==> config.mk <==
export PLATFORM = ihp-sg13g2
export DESIGN_NAME = decode_stage_flat
export DESIGN_NICKNAME = d
export VERILOG_FILES = /design/src/rtl/decode_stage_if.sv /design/src/rtl/decode_stage.sv /design/src/flat_wrapper.sv
export SDC_FILE = /design/constraint.sdc
export NUM_CORES = 1
export LEC_CHECK = 0
export BUFFER_PORTS_ARGS = -buffer_cell sg13g2_buf_4
export CAP_MARGIN = 15
export CORE_MARGIN = 20
export CORE_UTILIZATION = 54
export CTS_CLUSTER_DIAMETER = 200
export DETAILED_ROUTE_END_ITERATION = 7
export PLACE_DENSITY = 0.8
export SYNTH_ARGS = -nofsm -noshare
export SYNTH_HDL_FRONTEND = slang
export SYNTH_SLANG_ARGS = --single-unit
==> constraint.sdc <==
create_clock -name clk -period 2.9 [get_ports clk]
set_clock_uncertainty 0.2 [all_clocks]
set_input_delay 0.145 -clock clk [delete_from_list [all_inputs] [get_ports clk]]
set_output_delay 0.145 -clock clk [all_outputs]
set_load 0.02 [all_outputs]
==> src/rtl/decode_stage_if.sv <==
// Fetch/decode/execute bundle for decode_stage; master is the decode side, slave is its environment.
// Perf counter signals exist only when DECODE_PERF_CNT_EN is defined.
interface decode_stage_if #(
  parameter int XLEN = 32,
  parameter int PC_W = 16
);
  logic            in_valid;
  logic            in_ready;
  logic [31:0]     in_instr;
  logic [PC_W-1:0] in_pc;
  logic            flush;
  logic [4:0]      rf_rs1_addr;
  logic [XLEN-1:0] rs1_data;
  logic            out_valid;
  logic            out_ready;
  logic [PC_W-1:0] out_pc;
  logic [6:0]      out_opcode;
  logic [2:0]      out_funct3;
  logic [6:0]      out_funct7;
  logic [4:0]      out_rd;
  logic [4:0]      out_rs1;
  logic [4:0]      out_rs2;
  logic [XLEN-1:0] out_imm;
  logic [PC_W-1:0] out_target;
  logic            out_illegal;
  logic            redirect_valid;
  logic [PC_W-1:0] redirect_pc;
`ifdef DECODE_PERF_CNT_EN
  logic [31:0]     perf_decoded;
  logic [31:0]     perf_stall;
`endif

  modport master (
    input  in_valid, in_instr, in_pc, flush, rs1_data, out_ready,
    output in_ready, rf_rs1_addr, out_valid, out_pc, out_opcode, out_funct3, out_funct7,
    output out_rd, out_rs1, out_rs2, out_imm, out_target, out_illegal,
    output redirect_valid, redirect_pc
`ifdef DECODE_PERF_CNT_EN
    , output perf_decoded, perf_stall
`endif
  );

  modport slave (
    output in_valid, in_instr, in_pc, flush, rs1_data, out_ready,
    input  in_ready, rf_rs1_addr, out_valid, out_pc, out_opcode, out_funct3, out_funct7,
    input  out_rd, out_rs1, out_rs2, out_imm, out_target, out_illegal,
    input  redirect_valid, redirect_pc
`ifdef DECODE_PERF_CNT_EN
    , input perf_decoded, perf_stall
`endif
  );
endinterface

==> src/rtl/decode_stage.sv <==
// Registered RV32I decode stage with valid/ready handshake, JAL redirect and two-cycle JALR.
// Define DECODE_PERF_CNT_EN to add the perf_decoded/perf_stall counters.
module decode_stage #(
  parameter int XLEN = 32,
  parameter int PC_W = 16
) (
  input logic           clk,
  input logic           rst,
  decode_stage_if.master bus
);
  localparam logic [0:0] ST_RUN       = 1'b0;
  localparam logic [0:0] ST_JALR_WAIT = 1'b1;

  localparam logic [6:0] OP_REG    = 7'b0110011;
  localparam logic [6:0] OP_LOAD   = 7'b0000011;
  localparam logic [6:0] OP_IMM    = 7'b0010011;
  localparam logic [6:0] OP_JALR   = 7'b1100111;
  localparam logic [6:0] OP_STORE  = 7'b0100011;
  localparam logic [6:0] OP_BRANCH = 7'b1100011;
  localparam logic [6:0] OP_LUI    = 7'b0110111;
  localparam logic [6:0] OP_AUIPC  = 7'b0010111;
  localparam logic [6:0] OP_JAL    = 7'b1101111;
  localparam logic [6:0] OP_FENCE  = 7'b0001111;
  localparam logic [6:0] OP_SYSTEM = 7'b1110011;

  typedef struct packed {
    logic [PC_W-1:0] pc;
    logic [6:0]      opcode;
    logic [2:0]      funct3;
    logic [6:0]      funct7;
    logic [4:0]      rd;
    logic [4:0]      rs1;
    logic [4:0]      rs2;
    logic [XLEN-1:0] imm;
    logic [PC_W-1:0] target;
    logic            illegal;
  } bundle_t;

  localparam int BUNDLE_W = $bits(bundle_t);

  logic [0:0]      state_q, state_d;
  logic            out_valid_q, out_valid_d;
  bundle_t         bundle_q, bundle_d, dec_s;
  logic            redirect_valid_q, redirect_valid_d;
  logic [PC_W-1:0] redirect_pc_q, redirect_pc_d;
  logic [4:0]      rf_rs1_addr_q, rf_rs1_addr_d;
  logic [6:0]      opcode_s;
  logic [2:0]      funct3_s;
  logic signed [31:0] imm32_s;
  logic            in_ready_s;
  logic            accept_s;
  logic [XLEN-1:0] jalr_sum_s;

  assign opcode_s   = bus.in_instr[6:0];
  assign funct3_s   = bus.in_instr[14:12];
  assign in_ready_s = (state_q == ST_RUN) && (!out_valid_q || bus.out_ready) && !bus.flush;
  assign accept_s   = bus.in_valid && in_ready_s;
  assign jalr_sum_s = bus.rs1_data + bundle_q.imm;

  // Field extraction; fields a format does not use stay zero.
  always_comb begin
    dec_s        = {BUNDLE_W{1'b0}};
    imm32_s      = 32'sd0;
    dec_s.pc     = bus.in_pc;
    dec_s.opcode = opcode_s;
    case (opcode_s)
      OP_REG: begin
        dec_s.funct3 = funct3_s;
        dec_s.funct7 = bus.in_instr[31:25];
        dec_s.rd     = bus.in_instr[11:7];
        dec_s.rs1    = bus.in_instr[19:15];
        dec_s.rs2    = bus.in_instr[24:20];
      end
      OP_LOAD, OP_IMM, OP_JALR, OP_FENCE, OP_SYSTEM: begin
        dec_s.funct3 = funct3_s;
        dec_s.rd     = bus.in_instr[11:7];
        dec_s.rs1    = bus.in_instr[19:15];
        // Only the shift-immediate forms carry an unsigned shamt.
        if (opcode_s == OP_IMM && (funct3_s == 3'b001 || funct3_s == 3'b101)) begin
          imm32_s = {27'd0, bus.in_instr[24:20]};
        end else begin
          imm32_s = {{20{bus.in_instr[31]}}, bus.in_instr[31:20]};
        end
      end
      OP_STORE: begin
        dec_s.funct3 = funct3_s;
        dec_s.rs1    = bus.in_instr[19:15];
        dec_s.rs2    = bus.in_instr[24:20];
        imm32_s      = {{20{bus.in_instr[31]}}, bus.in_instr[31:25], bus.in_instr[11:7]};
      end
      OP_BRANCH: begin
        dec_s.funct3 = funct3_s;
        dec_s.rs1    = bus.in_instr[19:15];
        dec_s.rs2    = bus.in_instr[24:20];
        imm32_s      = {{20{bus.in_instr[31]}}, bus.in_instr[7], bus.in_instr[30:25],
                        bus.in_instr[11:8], 1'b0};
      end
      OP_LUI, OP_AUIPC: begin
        dec_s.rd = bus.in_instr[11:7];
        imm32_s  = {bus.in_instr[31:12], 12'd0};
      end
      OP_JAL: begin
        dec_s.rd = bus.in_instr[11:7];
        imm32_s  = {{12{bus.in_instr[31]}}, bus.in_instr[19:12], bus.in_instr[20],
                    bus.in_instr[30:21], 1'b0};
      end
      default: begin
        dec_s.illegal = 1'b1;
      end
    endcase
    dec_s.imm = XLEN'(imm32_s);
    if (opcode_s == OP_BRANCH) begin
      dec_s.target = bus.in_pc + dec_s.imm[PC_W-1:0];
    end else begin
      dec_s.target = {PC_W{1'b0}};
    end
  end

  // Handshake/FSM next state; flush wins, then JALR completion, then accept, then drain.
  always_comb begin
    state_d          = state_q;
    out_valid_d      = out_valid_q;
    bundle_d         = bundle_q;
    redirect_valid_d = 1'b0;
    redirect_pc_d    = redirect_pc_q;
    rf_rs1_addr_d    = rf_rs1_addr_q;
    if (bus.flush) begin
      out_valid_d = 1'b0;
      state_d     = ST_RUN;
    end else if (state_q == ST_JALR_WAIT) begin
      out_valid_d      = 1'b1;
      redirect_valid_d = 1'b1;
      redirect_pc_d    = {jalr_sum_s[PC_W-1:1], 1'b0};
      state_d          = ST_RUN;
    end else if (accept_s) begin
      bundle_d      = dec_s;
      rf_rs1_addr_d = dec_s.rs1;
      if (opcode_s == OP_JALR) begin
        out_valid_d = 1'b0;
        state_d     = ST_JALR_WAIT;
      end else begin
        out_valid_d = 1'b1;
        if (opcode_s == OP_JAL) begin
          redirect_valid_d = 1'b1;
          redirect_pc_d    = bus.in_pc + dec_s.imm[PC_W-1:0];
        end else begin
          redirect_valid_d = 1'b0;
        end
      end
    end else if (bus.out_ready) begin
      out_valid_d = 1'b0;
    end else begin
      out_valid_d = out_valid_q;
    end
  end

  // State and output registers.
  always_ff @(posedge clk or posedge rst) begin
    if (rst) begin
      state_q          <= ST_RUN;
      out_valid_q      <= 1'b0;
      bundle_q         <= {BUNDLE_W{1'b0}};
      redirect_valid_q <= 1'b0;
      redirect_pc_q    <= {PC_W{1'b0}};
      rf_rs1_addr_q    <= 5'd0;
    end else begin
      state_q          <= state_d;
      out_valid_q      <= out_valid_d;
      bundle_q         <= bundle_d;
      redirect_valid_q <= redirect_valid_d;
      redirect_pc_q    <= redirect_pc_d;
      rf_rs1_addr_q    <= rf_rs1_addr_d;
    end
  end

  assign bus.in_ready       = in_ready_s;
  assign bus.rf_rs1_addr    = rf_rs1_addr_q;
  assign bus.out_valid      = out_valid_q;
  assign bus.out_pc         = bundle_q.pc;
  assign bus.out_opcode     = bundle_q.opcode;
  assign bus.out_funct3     = bundle_q.funct3;
  assign bus.out_funct7     = bundle_q.funct7;
  assign bus.out_rd         = bundle_q.rd;
  assign bus.out_rs1        = bundle_q.rs1;
  assign bus.out_rs2        = bundle_q.rs2;
  assign bus.out_imm        = bundle_q.imm;
  assign bus.out_target     = bundle_q.target;
  assign bus.out_illegal    = bundle_q.illegal;
  assign bus.redirect_valid = redirect_valid_q;
  assign bus.redirect_pc    = redirect_pc_q;

`ifdef DECODE_PERF_CNT_EN
  logic [31:0] perf_decoded_q, perf_decoded_d;
  logic [31:0] perf_stall_q, perf_stall_d;

  // Free-running event counters, wrapping naturally.
  always_comb begin
    perf_decoded_d = perf_decoded_q + (accept_s ? 32'd1 : 32'd0);
    perf_stall_d   = perf_stall_q + ((bus.in_valid && !in_ready_s) ? 32'd1 : 32'd0);
  end

  // Counter registers.
  always_ff @(posedge clk or posedge rst) begin
    if (rst) begin
      perf_decoded_q <= 32'd0;
      perf_stall_q   <= 32'd0;
    end else begin
      perf_decoded_q <= perf_decoded_d;
      perf_stall_q   <= perf_stall_d;
    end
  end

  assign bus.perf_decoded = perf_decoded_q;
  assign bus.perf_stall   = perf_stall_q;
`endif
endmodule

==> src/flat_wrapper.sv <==
// flat-port wrapper written by rule: the top's interface ports become plain ports
module decode_stage_flat 
#(
  parameter int XLEN = 32,
  parameter int PC_W = 16
)
  (clk, rst, bus_in_valid, bus_in_instr, bus_in_pc, bus_flush, bus_rs1_data, bus_out_ready, bus_in_ready, bus_rf_rs1_addr, bus_out_valid, bus_out_pc, bus_out_opcode, bus_out_funct3, bus_out_funct7, bus_out_rd, bus_out_rs1, bus_out_rs2, bus_out_imm, bus_out_target, bus_out_illegal, bus_redirect_valid, bus_redirect_pc);
  decode_stage_if #(.XLEN(XLEN), .PC_W(PC_W)) bus_i ();
  input logic clk;
  input logic rst;
  input wire logic [$bits(bus_i.in_valid)-1:0] bus_in_valid;
  input wire logic [$bits(bus_i.in_instr)-1:0] bus_in_instr;
  input wire logic [$bits(bus_i.in_pc)-1:0] bus_in_pc;
  input wire logic [$bits(bus_i.flush)-1:0] bus_flush;
  input wire logic [$bits(bus_i.rs1_data)-1:0] bus_rs1_data;
  input wire logic [$bits(bus_i.out_ready)-1:0] bus_out_ready;
  output wire logic [$bits(bus_i.in_ready)-1:0] bus_in_ready;
  output wire logic [$bits(bus_i.rf_rs1_addr)-1:0] bus_rf_rs1_addr;
  output wire logic [$bits(bus_i.out_valid)-1:0] bus_out_valid;
  output wire logic [$bits(bus_i.out_pc)-1:0] bus_out_pc;
  output wire logic [$bits(bus_i.out_opcode)-1:0] bus_out_opcode;
  output wire logic [$bits(bus_i.out_funct3)-1:0] bus_out_funct3;
  output wire logic [$bits(bus_i.out_funct7)-1:0] bus_out_funct7;
  output wire logic [$bits(bus_i.out_rd)-1:0] bus_out_rd;
  output wire logic [$bits(bus_i.out_rs1)-1:0] bus_out_rs1;
  output wire logic [$bits(bus_i.out_rs2)-1:0] bus_out_rs2;
  output wire logic [$bits(bus_i.out_imm)-1:0] bus_out_imm;
  output wire logic [$bits(bus_i.out_target)-1:0] bus_out_target;
  output wire logic [$bits(bus_i.out_illegal)-1:0] bus_out_illegal;
  output wire logic [$bits(bus_i.redirect_valid)-1:0] bus_redirect_valid;
  output wire logic [$bits(bus_i.redirect_pc)-1:0] bus_redirect_pc;
  assign bus_i.in_valid = bus_in_valid;
  assign bus_i.in_instr = bus_in_instr;
  assign bus_i.in_pc = bus_in_pc;
  assign bus_i.flush = bus_flush;
  assign bus_i.rs1_data = bus_rs1_data;
  assign bus_i.out_ready = bus_out_ready;
  assign bus_in_ready = bus_i.in_ready;
  assign bus_rf_rs1_addr = bus_i.rf_rs1_addr;
  assign bus_out_valid = bus_i.out_valid;
  assign bus_out_pc = bus_i.out_pc;
  assign bus_out_opcode = bus_i.out_opcode;
  assign bus_out_funct3 = bus_i.out_funct3;
  assign bus_out_funct7 = bus_i.out_funct7;
  assign bus_out_rd = bus_i.out_rd;
  assign bus_out_rs1 = bus_i.out_rs1;
  assign bus_out_rs2 = bus_i.out_rs2;
  assign bus_out_imm = bus_i.out_imm;
  assign bus_out_target = bus_i.out_target;
  assign bus_out_illegal = bus_i.out_illegal;
  assign bus_redirect_valid = bus_i.redirect_valid;
  assign bus_redirect_pc = bus_i.redirect_pc;
  decode_stage #(.XLEN(XLEN), .PC_W(PC_W)) u_core (.clk(clk), .rst(rst), .bus(bus_i));
endmodule
==> results.md, run 1 <==
* Outcome: finished with violations
* Failing checks: max-fanout violations
* HPWL after DPL at between 20000 and 25000 microns
* Sw frac at 0.190
* Floorplan die width at slightly below 200 microns
* First-pass GRT wire length at just over 50000 microns
* CTS sink count at about 120
* FF-to-FF End: u_core.bus.redirect_pc[14]$_DFFE_PP0P_
* Register area at 5680 sq um
* Core Region at between 20000 and 25000 sq um
* Final Max Slew Viols at 0
* # diodes at 0
* Via Count at ~7.2k
* FMAX at 363 MHz
* Simple-gate share of the synthesized area at 0.204
* Cell accounting for the most synthesized area: dfrbpq_1
* Routed length on Metal2 at 17200 microns
* Critical Path Source Type: input pin
* Largest net degree at the start of global routing at 17
* Mux contribution to synthesized area at 0.0375
* Bufs and invs on worst path at 4
* Reg clk slew, reported paths at 0.02 ns
* Gate count of the mapped netlist at 828
* Gr ovfl total at 0
* Wirelength per Cell at 28.5 microns
* H-Tree Depth at 5
* Critical Path RT at 2.94 ns
* Metal3 wire length at 14400 microns
* VDD IR max at 8.51 mV
* Total power at roughly 5.2 mW
* Synthesis Warnings at 1
* Multi-input combinational cell area at 6030 sq um
* RSZ-0062 raised after global routing: false
* Main combinational cell family by area after synthesis: simple AND/OR/NAND/NOR gates
* Routability cong. at 0.538
* Routed Antenna Nets at 0
* Crit path cell chain: dlygate4sd3_1 > buf_4 > nor2b_1 > and4_1 > or3_1 > a221oi_1 > nand2b_1 > o21ai_1 > a22oi_1 > nand3_1 > a221oi_1 > nand2_1 > a221oi_1 > buf_2 > a21oi_1 > a221oi_1 > buf_1 > o21ai_1
* Clock power share at 0.440
* Slowest stage delay, CP at 0.37 ns
* Top post-synthesis cells by area: dfrbpq_1 (45%), o21ai_1 (7.1%), nand2_1 (6.9%), xnor2_1 (5.0%), a22oi_1 (4.0%)
* R2r worst-path depth at 15
* Final nets at approximately 1.2k
* DRT iter0 DRCs at roughly 440
* Fin util at 0.809
* Fillers at 834
* Clk buf depth at 3
* Syn Nets at 913
* Vias in the first global route at ~7k
* Worst setup endpoint: u_core.bus.out_target[14]$_DFFE_PP0P_
* P_sw at 995 uW
* WP depth at 18
* Tightest Hold Check Type: input pin to flop
* Vias per cell at between 6 and 7
* IO buf count at 189
* Worst-Margin Slew at 0.422 ns
* Cell-internal power at 4.23 mW
* CTS tree: built
* Drc violations at 0
* Layout cell share with drive strength beyond 1 at 0.222
* Max Cap Viol at 0
* Tapcells at 0
* Largest fanout on the critical path at 4
* Compound-Gate Fraction of Synth Area at 0.176
* XOR/XNOR share of the synthesized area at 0.0623
* Io pins at 206
* Pwr Density at 288 nW/um^2
* DRT Wirelength at 33400 microns
* Period Utilization, post-route at 0.949
* Root Buffer: buf_8
* FF+latch count, synth at 116
* Fraction of power consumed by sequential logic at 0.444
* Register area share after synthesis at 0.451
* Synthesized area per cell at 15.2 sq um
* Std cell rows at 39
* Register-to-register setup slack at 0.18 ns
* Critical path startpoint: bus_in_instr[7]
* Clock latency on the worst-skew pair at 0.37 ns
* Area grow syn2layout at 44.1%
* Die ar. at roughly 37000 sq um
* Die Y at 193 microns
* Reg2reg start: u_core.bus.out_imm[1]$_DFFE_PP0P_
* Min Tclk post-route at 2.75 ns
* Leakage power at around 450 nW
* Metal4 routed WL at 1780 microns
* First-pass DRT Iterations at 4
* Largest delay share family, worst path: compound AO/OA/AOI/OAI gates
* Final setup violation count at 0
* CP Capture Type: flop
* Yosys top cell area share at 0.451
* Crit path DAT at around 2.8 ns
* Yosys cell types at 36
* Initial antenna violation count at 0
* Max-slew headroom at 0.832
* CTS buffer count at 49
* Global Route Usage Sum at 0.120
* Most frequent cell on the critical path: a221oi_1
* Initial core utilization at 0.561
* Final Hold Fails at 0
* Max-fanout violation count at 1
* Syn Std Cell Area at 12600 sq um
* WS Path Type: input pin to flop
* Slowest cell on the critical path: dlygate4sd3_1
* Comb power frac at 0.115
==> cell usage in the layout, fill, tap and decap left out, types with 17 or more instances in the layout <==
master / instances
a21oi_1: 44
a221oi_1: 17
a22oi_1: 46
and2_1: 32
buf_1: 84
buf_4: 189
buf_8: 35
dfrbpq_1: 116
dlygate4sd3_1: 69
inv_1: 55
mux2_1: 26
nand2_1: 120
nand3_1: 18
nor2_1: 42
o21ai_1: 98
xnor2_1: 43
==> synth_stat cells (all sizes together) <==
master  count
inv        44
a22oi      46
nand3      18
nand3b      3
buf        71
and4        7
and3        7
xor2       11
nor4        2
nand2     121
or4         3
nand4      12
or3         2
nor3       10
a21oi      46
or2        10
xnor2      43
a221oi     17
nand2b     15
nor2b      10
a21o       12
dfrbpq    116
o21ai      98
nor2       46
and2       32
mux2       26
==> sequential cells by signal, indices dropped and copies added, names as in the netlist <==
register and flops:
u_core.bus.out_funct3 3, u_core.bus.out_funct7 7, u_core.bus.out_illegal 1, u_core.bus.out_imm 32, u_core.bus.out_opcode 7, u_core.bus.out_pc 16
u_core.bus.out_rd 5, u_core.bus.out_rs1 5, u_core.bus.out_rs2 5, u_core.bus.out_target 16, u_core.bus.out_valid 1, u_core.bus.redirect_pc 16
u_core.bus.redirect_valid 1, u_core.state_q 1
==> layer usage <==
metal / up-vias / share of wire / GRT usage
Metal5: - / 0.00075 / 0
Metal4: 2 / 0.053 / 0.0108
Metal3: 262 / 0.43 / 0.181
Metal2: 3298 / 0.51 / 0.303
Metal1: 3612 / - / -
==> kinds of logic after synthesis <==
| logic type | after synthesis |
|---|---|
| AOI/OAI and AO/OA | 219 |
| xor gates and xnor gates | 54 |
| buffers and inverters | 115 |
| and+or+nand+nor | 298 |
| muxes | 26 |
| DFF | 116 |
==> metrics by stage <==
stage	setup TNS [ns]	cell area (sq um)	setup WS, ns	hold slack (ns)	instances
after CTS	0	18100	0.114	0.000234	1167
after global routing	0	18100	0.00733	0.0340	1171
after detailed placement	-0.272	15400	-0.0915	0.0787	1037
after floorplan	0	12600	0.264	-0.00228	828
after global placement	-0.0355	15400	-0.0206	0.0741	1037
final	0	18100	0.148	0.0248	1171
==> worst min-delay path by stage <==
stage | startpoint | to | slack (ns) | depth (start not counted)
CTS | bus_in_instr[5] | u_core.state_q$_DFF_PP0_ | 0.0002 | 5
global route | bus_in_instr[12] | u_core.bus.out_imm[12]$_DFFE_PP0P_ | 0.03 | 3
global placement | u_core.bus.out_target[1]$_DFFE_PP0P_ | u_core.bus.out_target[1]$_DFFE_PP0P_ | 0.07 | 2
floorplan | bus_flush | u_core.bus.out_valid$_DFFE_PP0P_ | -0.002 | 1
finish | bus_in_instr[5] | u_core.state_q$_DFF_PP0_ | 0.02 | 5
detailed placement | u_core.bus.redirect_pc[1]$_DFFE_PP0P_ | u_core.bus.redirect_pc[1]$_DFFE_PP0P_ | 0.08 | 2
==> power groups by stage <==
stage	logic, mW	registers [mW]	clock network, mW
floorplan	0.225	2.38	0
global placement	0.517	2.33	0
detailed placement	0.525	2.33	0
CTS	0.595	2.32	2.30
global route	0.645	2.33	2.40
finish	0.602	2.32	2.30
==> tightest hold or removal path: stages <==
cell and delay [ns]:
buf_4 0.08, buf_1 0.11, nand2_1 0.07, or2_1 0.10
nor3_1 0.05
==> cell type report <==
class / count / area share
clock inverters: 12 / 0.00360
multi-input cells: 597 / 0.333
clock buffers: 49 / 0.0829
inverters: 44 / 0.0133
flip-flops and latches: 116 / 0.313
repair buffers: 353 / 0.254
==> what timing repair did <==
action	4_1_cts	5_1_grt
endpoints found under the hold margin	111	0
setup buffers	0	4
setup endpoints to repair	0	4
gates resized for setup	0	1
hold buffers	69	0
(Power assumes the default switching activity.)
==> run 2, diff against run 1 <==
==> constraint.sdc (replaced) <==
create_clock -name clk -period 2.9 [get_ports clk]
set_clock_uncertainty 0.2 [all_clocks]
set_input_delay 0.435 -clock clk [delete_from_list [all_inputs] [get_ports clk]]
set_output_delay 0.435 -clock clk [all_outputs]
set_load 0.02 [all_outputs]
==> results.md, run 2 (synthesis gave the netlist of run 1 again) <==
* Crit path cell chain: buf_8 > buf_8 > or4_1 > o21ai_1 > buf_1 > a221oi_1 > buf_2 > nor2_2 > buf_2 > o21ai_1 > a221oi_1 > nand3_1 > a22oi_1 > nor2_1 > a21oi_2 > a221oi_1 > buf_2 > a221oi_1 > nor3_2 > nor4_1 > nand3b_1 (was dlygate4sd3_1 > buf_4 > nor2b_1 > and4_1 > or3_1 > a221oi_1 > nand2b_1 > o21ai_1 > a22oi_1 > nand3_1 > a221oi_1 > nand2_1 > a221oi_1 > buf_2 > a21oi_1 > a221oi_1 > buf_1 > o21ai_1)
* Outcome: finished with violations (unchanged)
* Fillers at 948 (was 834)
* WS Path Type: input pin to flop (unchanged)
* Initial core utilization at 0.561 (unchanged)
* Area grow syn2layout at 41.0% (was 44.1%)
* Largest delay share family, worst path: compound AO/OA/AOI/OAI gates (unchanged)
* Fin util at 0.791 (was 0.809)
* Placed cells at 1117 (was 1037)
* Via Count at 7215 (was 7174)
* Wirelength per Cell at 27.8 microns (was 28.5 microns)
* Tapcells at 0 (unchanged)
* Largest net degree at the start of global routing at 17 (unchanged)
* CTS sink count at 116 (unchanged)
* Most frequent cells in the layout: buf_4 (188), buf_1 (160), nand2_1 (119) (was buf_4 (189), nand2_1 (120), dfrbpq_1 (116))
* Leakage power at 451 nW (was 453 nW)
* Multi-input combinational cell area at 6090 sq um (was 6030 sq um)
* HPWL after DPL at 25500 microns (was 24600 microns)
* Most frequent cell on the critical path: a221oi_1 (unchanged)
* First-pass DRT Iterations at 5 (was 4)
* Final Max Slew Viols at 0 (unchanged)
* Slowest cell on the critical path: a221oi_1 (was dlygate4sd3_1)
* Final Hold Fails at 0 (unchanged)
* Drc violations at 0 (unchanged)
* Tightest Hold Check Type: input pin to flop (unchanged)
* Clock latency on the worst-skew pair at 0.37 ns (about the same)
* Vias in the first global route at 7174 (was 7135)
* Max-slew headroom at 0.834 (was 0.832)
* FMAX at 353 MHz (was 363 MHz)
* First-pass GRT wire length at 49600 microns (was 50400 microns)
* Routability cong. at 0.536 (was 0.538)
* Crit path DAT at 2.89 ns (was 2.79 ns)
* VDD IR max at 4.66 mV (was 8.51 mV)
* Final nets at 1263 (was 1246)
* DRT iter0 DRCs at 551 (was 436)
* Max-fanout violation count at 1 (unchanged)
* Initial antenna violation count at 0 (unchanged)
* Pwr Density at 293 nW/um^2 (was 288 nW/um^2)
* Slowest stage delay, CP at 0.26 ns (was 0.37 ns)
* CTS buffer count at 49 (unchanged)
* Fin cells at 1188 (was 1171)
* Final Hold Slack at 0.0411 ns (was 0.0248 ns)
* Die ar. at 37100 sq um (unchanged)
* Final setup violation count at 0 (unchanged)
* Core Region at 22400 sq um (unchanged)
* Vias per cell at 6.07 (was 6.13)
* Failing checks: max-fanout violations (unchanged)
* Worst-Margin Slew at 0.415 ns (was 0.422 ns)
* Largest fanout on the critical path at 6 (was 4)
* Bufs and invs on worst path at 6 (was 4)
* Most common cell after layout, fill and taps aside: buf_4 (unchanged)
* Routed Antenna Nets at 0 (unchanged)
* Layout cell share with drive strength beyond 1 at 0.237 (was 0.222)
* Max Cap Viol at 0 (unchanged)
* H-Tree Depth at 5 (unchanged)
* CP Capture Type: flop (unchanged)
* Global Route Usage Sum at 0.118 (was 0.120)
* Critical Path RT at 2.95 ns (was 2.94 ns)
* # diodes at 0 (unchanged)
* Std cell rows at 39 (unchanged)
* IO buf count at 189 (unchanged)
* Io pins at 206 (unchanged)
* Reg clk slew, reported paths at 0.02 ns (about the same)
* Floorplan die width at 193 microns (unchanged)
* Min Tclk post-route at 2.84 ns (was 2.75 ns)
* Clk buf depth at 3 (unchanged)
* DRT Wirelength at 33000 microns (was 33400 microns)
* Root Buffer: buf_8 (unchanged)
* Placed cell areas at 16000 sq um (was 15400 sq um)
* Gr ovfl total at 0 (unchanged)
* Critical Path Source Type: input pin (unchanged)
* Number of flip-flops in the largest register at 32 (unchanged)
* Period Utilization, post-route at 0.978 (was 0.949)
* Design Area, Final at 17800 sq um (was 18100 sq um)
* Die Y at 193 microns (unchanged)
* CTS tree: built (unchanged)
* Register area at 5680 sq um (unchanged)
run 2: path summary, 6_finish.rpt:
check,start,to,slack [ns],depth (start not counted)
worst min register to register,u_core.bus.redirect_pc[5]$_DFFE_PP0P_,u_core.bus.redirect_pc[5]$_DFFE_PP0P_,0.08,2
max in group asynchronous,rst,u_core.bus.redirect_pc[7]$_DFFE_PP0P_,1.51,5
worst max-delay path,bus_in_instr[5],u_core.bus.out_target[15]$_DFFE_PP0P_,0.06,21
min in group asynchronous,rst,u_core.bus.out_imm[3]$_DFFE_PP0P_,0.43,3
worst max register to register,u_core.bus.out_imm[1]$_DFFE_PP0P_,u_core.bus.redirect_pc[14]$_DFFE_PP0P_,0.25,18
worst min-delay path,bus_in_instr[17],u_core.bus.out_rs1[2]$_DFFE_PP0P_,0.04,3
run 2: power breakdown:
group          switching [mW]  internal, mW
combinational           0.293         0.265
sequential             0.0416          2.28
clock                   0.673          1.64
run 2: routing by layer:
| layer | GRT usage | vias to the layer above | wire length (microns) |
|---|---|---|---|
| Metal1 | - | 3648 | - |
| Metal2 | 0.296 | 3332 | 16900 |
| Metal3 | 0.187 | 227 | 14700 |
| Metal4 | 0.00194 | 8 | 1370 |
| Metal5 | 0 | - | 107 |
run 2: area by class of cell:
type	count	area share
inverter	44	0.0136
multi-input combinational	597	0.343
clock inverter	12	0.00368
clock buffer	49	0.0847
timing repair buffer	370	0.235
sequential	116	0.320
run 2: stage by stage:
stage	power [mW]	setup slack (ns)	TNS, ns
finish	5.20	0.0648	0
global route	5.34	-0.0496	-0.125
CTS	5.19	0.0945	0
detailed placement	2.88	-0.290	-2.01
global placement	2.87	-0.242	-1.71
floorplan	2.61	-0.00806	-0.00806
run 2: tightest hold or removal path, delay by kind of cell:
family	cells	cell delay, ns
buffers and inverters	1	0.06
AO/OA/AOI/OAI	1	0.05
AND/OR/NAND/NOR	1	0.03
run 2: what timing repair did:
action	in CTS	in global routing
setup endpoints to repair	0	8
setup buffers	0	9
endpoints found under the hold margin	1	0
gates resized for setup	0	19
hold buffers	1	0
==> run 3, diff against run 2 <==
- ABC_AREA: not set -> 1
- CORE_UTILIZATION: 54 -> 48
- PLACE_DENSITY: 0.8 -> 0.77
- clock period: 2.9 -> 2.5 ns (I/O delays scaled with it)
==> results.md, run 3 <==
* Critical Path RT at 2.55 ns (was 2.95 ns)
* Routed Antenna Nets at 0 (unchanged)
* Syn Nets at 858 (was 913)
* Core Region at 22500 sq um (was 22400 sq um)
* Floorplan die width at 193 microns (about the same)
* Slowest cell on the critical path: nand3_1 (was a221oi_1)
* Gr ovfl total at 0 (unchanged)
* Largest fanout on the critical path at 5 (was 6)
* Vias in the first global route at 6541 (was 7174)
* Yosys top cell area share at 0.506 (was 0.451)
* Vias per cell at 5.48 (was 6.07)
* Tightest Hold Check Type: input pin to flop (unchanged)
* Bufs and invs on worst path at 4 (was 6)
* Most common cell after layout, fill and taps aside: buf_4 (unchanged)
* Top post-synthesis cells by area: dfrbpq_1 (51%), nand2_1 (10%), o21ai_1 (7.9%), inv_1 (5.5%), nor2_1 (3.4%) (was dfrbpq_1 (45%), o21ai_1 (7.1%), nand2_1 (6.9%), xnor2_1 (5.0%), a22oi_1 (4.0%))
* Main flop type after synthesis: dfrbpq_1 (unchanged)
* Largest net degree at the start of global routing at 17 (unchanged)
* CTS tree: built (unchanged)
* Register area share after synthesis at 0.506 (was 0.451)
* Tapcells at 0 (unchanged)
* Fin util at 0.751 (was 0.791)
* Placed cell areas at 14900 sq um (was 16000 sq um)
* Total power at 6.13 mW (was 5.20 mW)
* Min Tclk post-route at 2.50 ns
* Leakage power at 507 nW (was 451 nW)
* Initial antenna violation count at 0 (unchanged)
* Final Hold Fails at 0 (unchanged)
* CP Capture Type: flop (unchanged)
* Number of flip-flops in the largest register at 32 (unchanged)
* Routability cong. at 0.563 (was 0.536)
* H-Tree Depth at 5 (unchanged)
* Final Max Slew Viols at 0 (unchanged)
* VDD IR max at 5.09 mV (was 4.66 mV)
* # diodes at 0 (unchanged)
* Largest delay share family, worst path: simple AND/OR/NAND/NOR gates (was compound AO/OA/AOI/OAI gates)
* HPWL after DPL at 23400 microns (was 25500 microns)
* Io pins at 206 (unchanged)
* Metal4 routed WL at 945 microns (was 1370 microns)
* CTS buffer count at 49 (unchanged)
* Root Buffer: buf_8 (unchanged)
* Routed length on Metal2 at 15000 microns (was 16900 microns)
* Die ar. at 37200 sq um (was 37100 sq um)
* FF+latch count, synth at 116 (unchanged)
* WS Path Type: input pin to flop (unchanged)
* IO buf count at 189 (unchanged)
* Fin cells at 1181 (was 1188)
* Slowest stage delay, CP at 0.21 ns (was 0.26 ns)
* Failing checks: max-fanout violations, negative setup slack (was max-fanout violations)
* Area grow syn2layout at 50.3% (was 41.0%)
* Max-slew headroom at 0.865 (was 0.834)
* First-pass DRT Iterations at 5 (unchanged)
* Worst-Margin Slew at 0.339 ns (was 0.415 ns)
* Synthesized area per cell at 14.5 sq um (was 15.2 sq um)
* Via Count at 6468 (was 7215)
* Std cell rows at 39 (unchanged)
* Global Route Usage Sum at 0.105 (was 0.118)
* Syn Std Cell Area at 11200 sq um (was 12600 sq um)
* Final nets at 1256 (was 1263)
* Reg clk slew, reported paths at 0.02 ns (about the same)
* Design Area, Final at 16900 sq um (was 17800 sq um)
* First-pass GRT wire length at 44000 microns (was 49600 microns)
* Metal3 wire length at 13400 microns (was 14700 microns)
* Gate count of the mapped netlist at 773 (was 828)
* CTS sink count at 116 (unchanged)
* DRT Wirelength at 29300 microns (was 33000 microns)
* Critical Path Source Type: input pin (unchanged)
* Placed cells at 1093 (was 1117)
* Yosys cell types at 30 (was 36)
* Clk buf depth at 3 (unchanged)
* Wirelength per Cell at 24.8 microns (was 27.8 microns)
* Max Cap Viol at 0 (unchanged)
* Period Utilization, post-route at 1.00
* Synth top cells by count: nand2_1 (159), dfrbpq_1 (116), inv_1 (113) (was nand2_1 (120), dfrbpq_1 (116), o21ai_1 (98))
* Setup WS post-layout at -0.00495 ns (was 0.0648 ns)
* Synthesis Warnings at 1 (unchanged)
* Initial core utilization at 0.499 (was 0.561)
* Drc violations at 0 (unchanged)
* Die Y at 193 microns (about the same)
* Max Used Layer: Metal4 (was Metal5)
* Most frequent cells in the layout: buf_4 (187), buf_1 (170), nand2_1 (147) (was buf_4 (188), buf_1 (160), nand2_1 (119))
* FMAX at around 400 MHz
* Pwr Density at 363 nW/um^2 (was 293 nW/um^2)
* Final setup violation count at 1 (was 0)
* Most frequent cell on the critical path: nand2_2 (was a221oi_1)
* Outcome: finished with violations (unchanged)
* DRT iter0 DRCs at 338 (was 551)
* Layout cell share with drive strength beyond 1 at 0.246 (was 0.237)
* RSZ-0062 raised after global routing: true
* Top-count cell post-synth: nand2_1 (unchanged)
* Crit path DAT at 2.55 ns (was 2.89 ns)
* Cell accounting for the most synthesized area: dfrbpq_1 (unchanged)
* Clock latency on the worst-skew pair at 0.37 ns (about the same)
* Max-fanout violation count at 1 (unchanged)
==> run 3: cell types whose count changed after synthesis, moves of 19 or more <==
cell     delta
buf_1      -31
xnor2_1    -22
a22oi_1    -29
nand2_1    +39
inv_1      +70
and2_1     -32
nand2_2    +19
==> run 3: metal layers <==
layer,vias to the layer above,GRT usage
Metal1,3368,-
Metal2,2939,0.256
Metal3,161,0.173
Metal4,0,0.00133
Metal5,-,0
==> run 3: cell families after synthesis <==
group / Yosys count / share of synthesized area
flip-flops: 116 / 0.506
buffers and inverters: 146 / 0.0793
XOR/XNOR: 38 / 0.0491
multiplexers: 9 / 0.0145
AND/OR/NAND/NOR: 304 / 0.217
AO/OA/AOI/OAI: 160 / 0.134
==> run 3: worst reg2reg max path, delay by kind of cell, from the launching register on <==
| family | cells | stage delay, ns |
|---|---|---|
| AO/OA/AOI/OAI | 4 | 0.28 |
| XOR/XNOR | 2 | 0.24 |
| flip-flops | 1 | 0.20 |
| AND/OR/NAND/NOR | 18 | 1.37 |
==> run 3: repair_timing <==
action                     4_1_cts  5_1_grt
hold endpoints to repair        10        3
hold buffers                    10        3
setup buffers                    0       15
setup endpoints to repair        0       10
gates resized for setup          0       19
==> run 3: through the flow <==
step	TNS [ns]	setup slack (ns)	hold slack, ns
after global routing	-1.51	-0.216	0.00375
after CTS	0	0.0651	0.00140
final	-0.00495	-0.00495	0.0215
after floorplan	0	0.0919	0.130
after global placement	-2.22	-0.249	0.0816
after detailed placement	-2.72	-0.299	0.0850
==> run 3: where the power goes <==
part / internal, mW / switching, mW
logic: 0.355 / 0.379
registers: 2.67 / 0.0627
clock network: 1.91 / 0.759
==> run 3: path summary, 6_finish.rpt <==
kind                                                 startpoint                                     end  slack (ns)  cells after the start
min in group asynchronous                                   rst       u_core.bus.out_pc[14]$_DFFE_PP0P_        0.09                      2
hold reg to reg            u_core.bus.out_funct7[3]$_DFFE_PP0P_    u_core.bus.out_funct7[3]$_DFFE_PP0P_        0.09                      2
hold / removal                                  bus_in_instr[3]    u_core.bus.out_opcode[3]$_DFFE_PP0P_        0.02                      2
setup / recovery                                bus_in_instr[0]  u_core.bus.redirect_pc[12]$_DFFE_PP0P_      -0.005                     27
max in group asynchronous                                   rst       u_core.bus.out_rs1[4]$_DFFE_PP0P_        1.40                      5
setup reg to reg              u_core.bus.out_imm[1]$_DFFE_PP0P_  u_core.bus.redirect_pc[15]$_DFFE_PP0P_        0.08                     24
==> run 3: area by class of cell <==
type,instances,area (sq um)
sequential,116,5680
timing repair buffer,377,4270
clock buffer,49,1500
inverter,116,642
multi-input combinational,511,4720
fill,997,5610
clock inverter,12,65.3
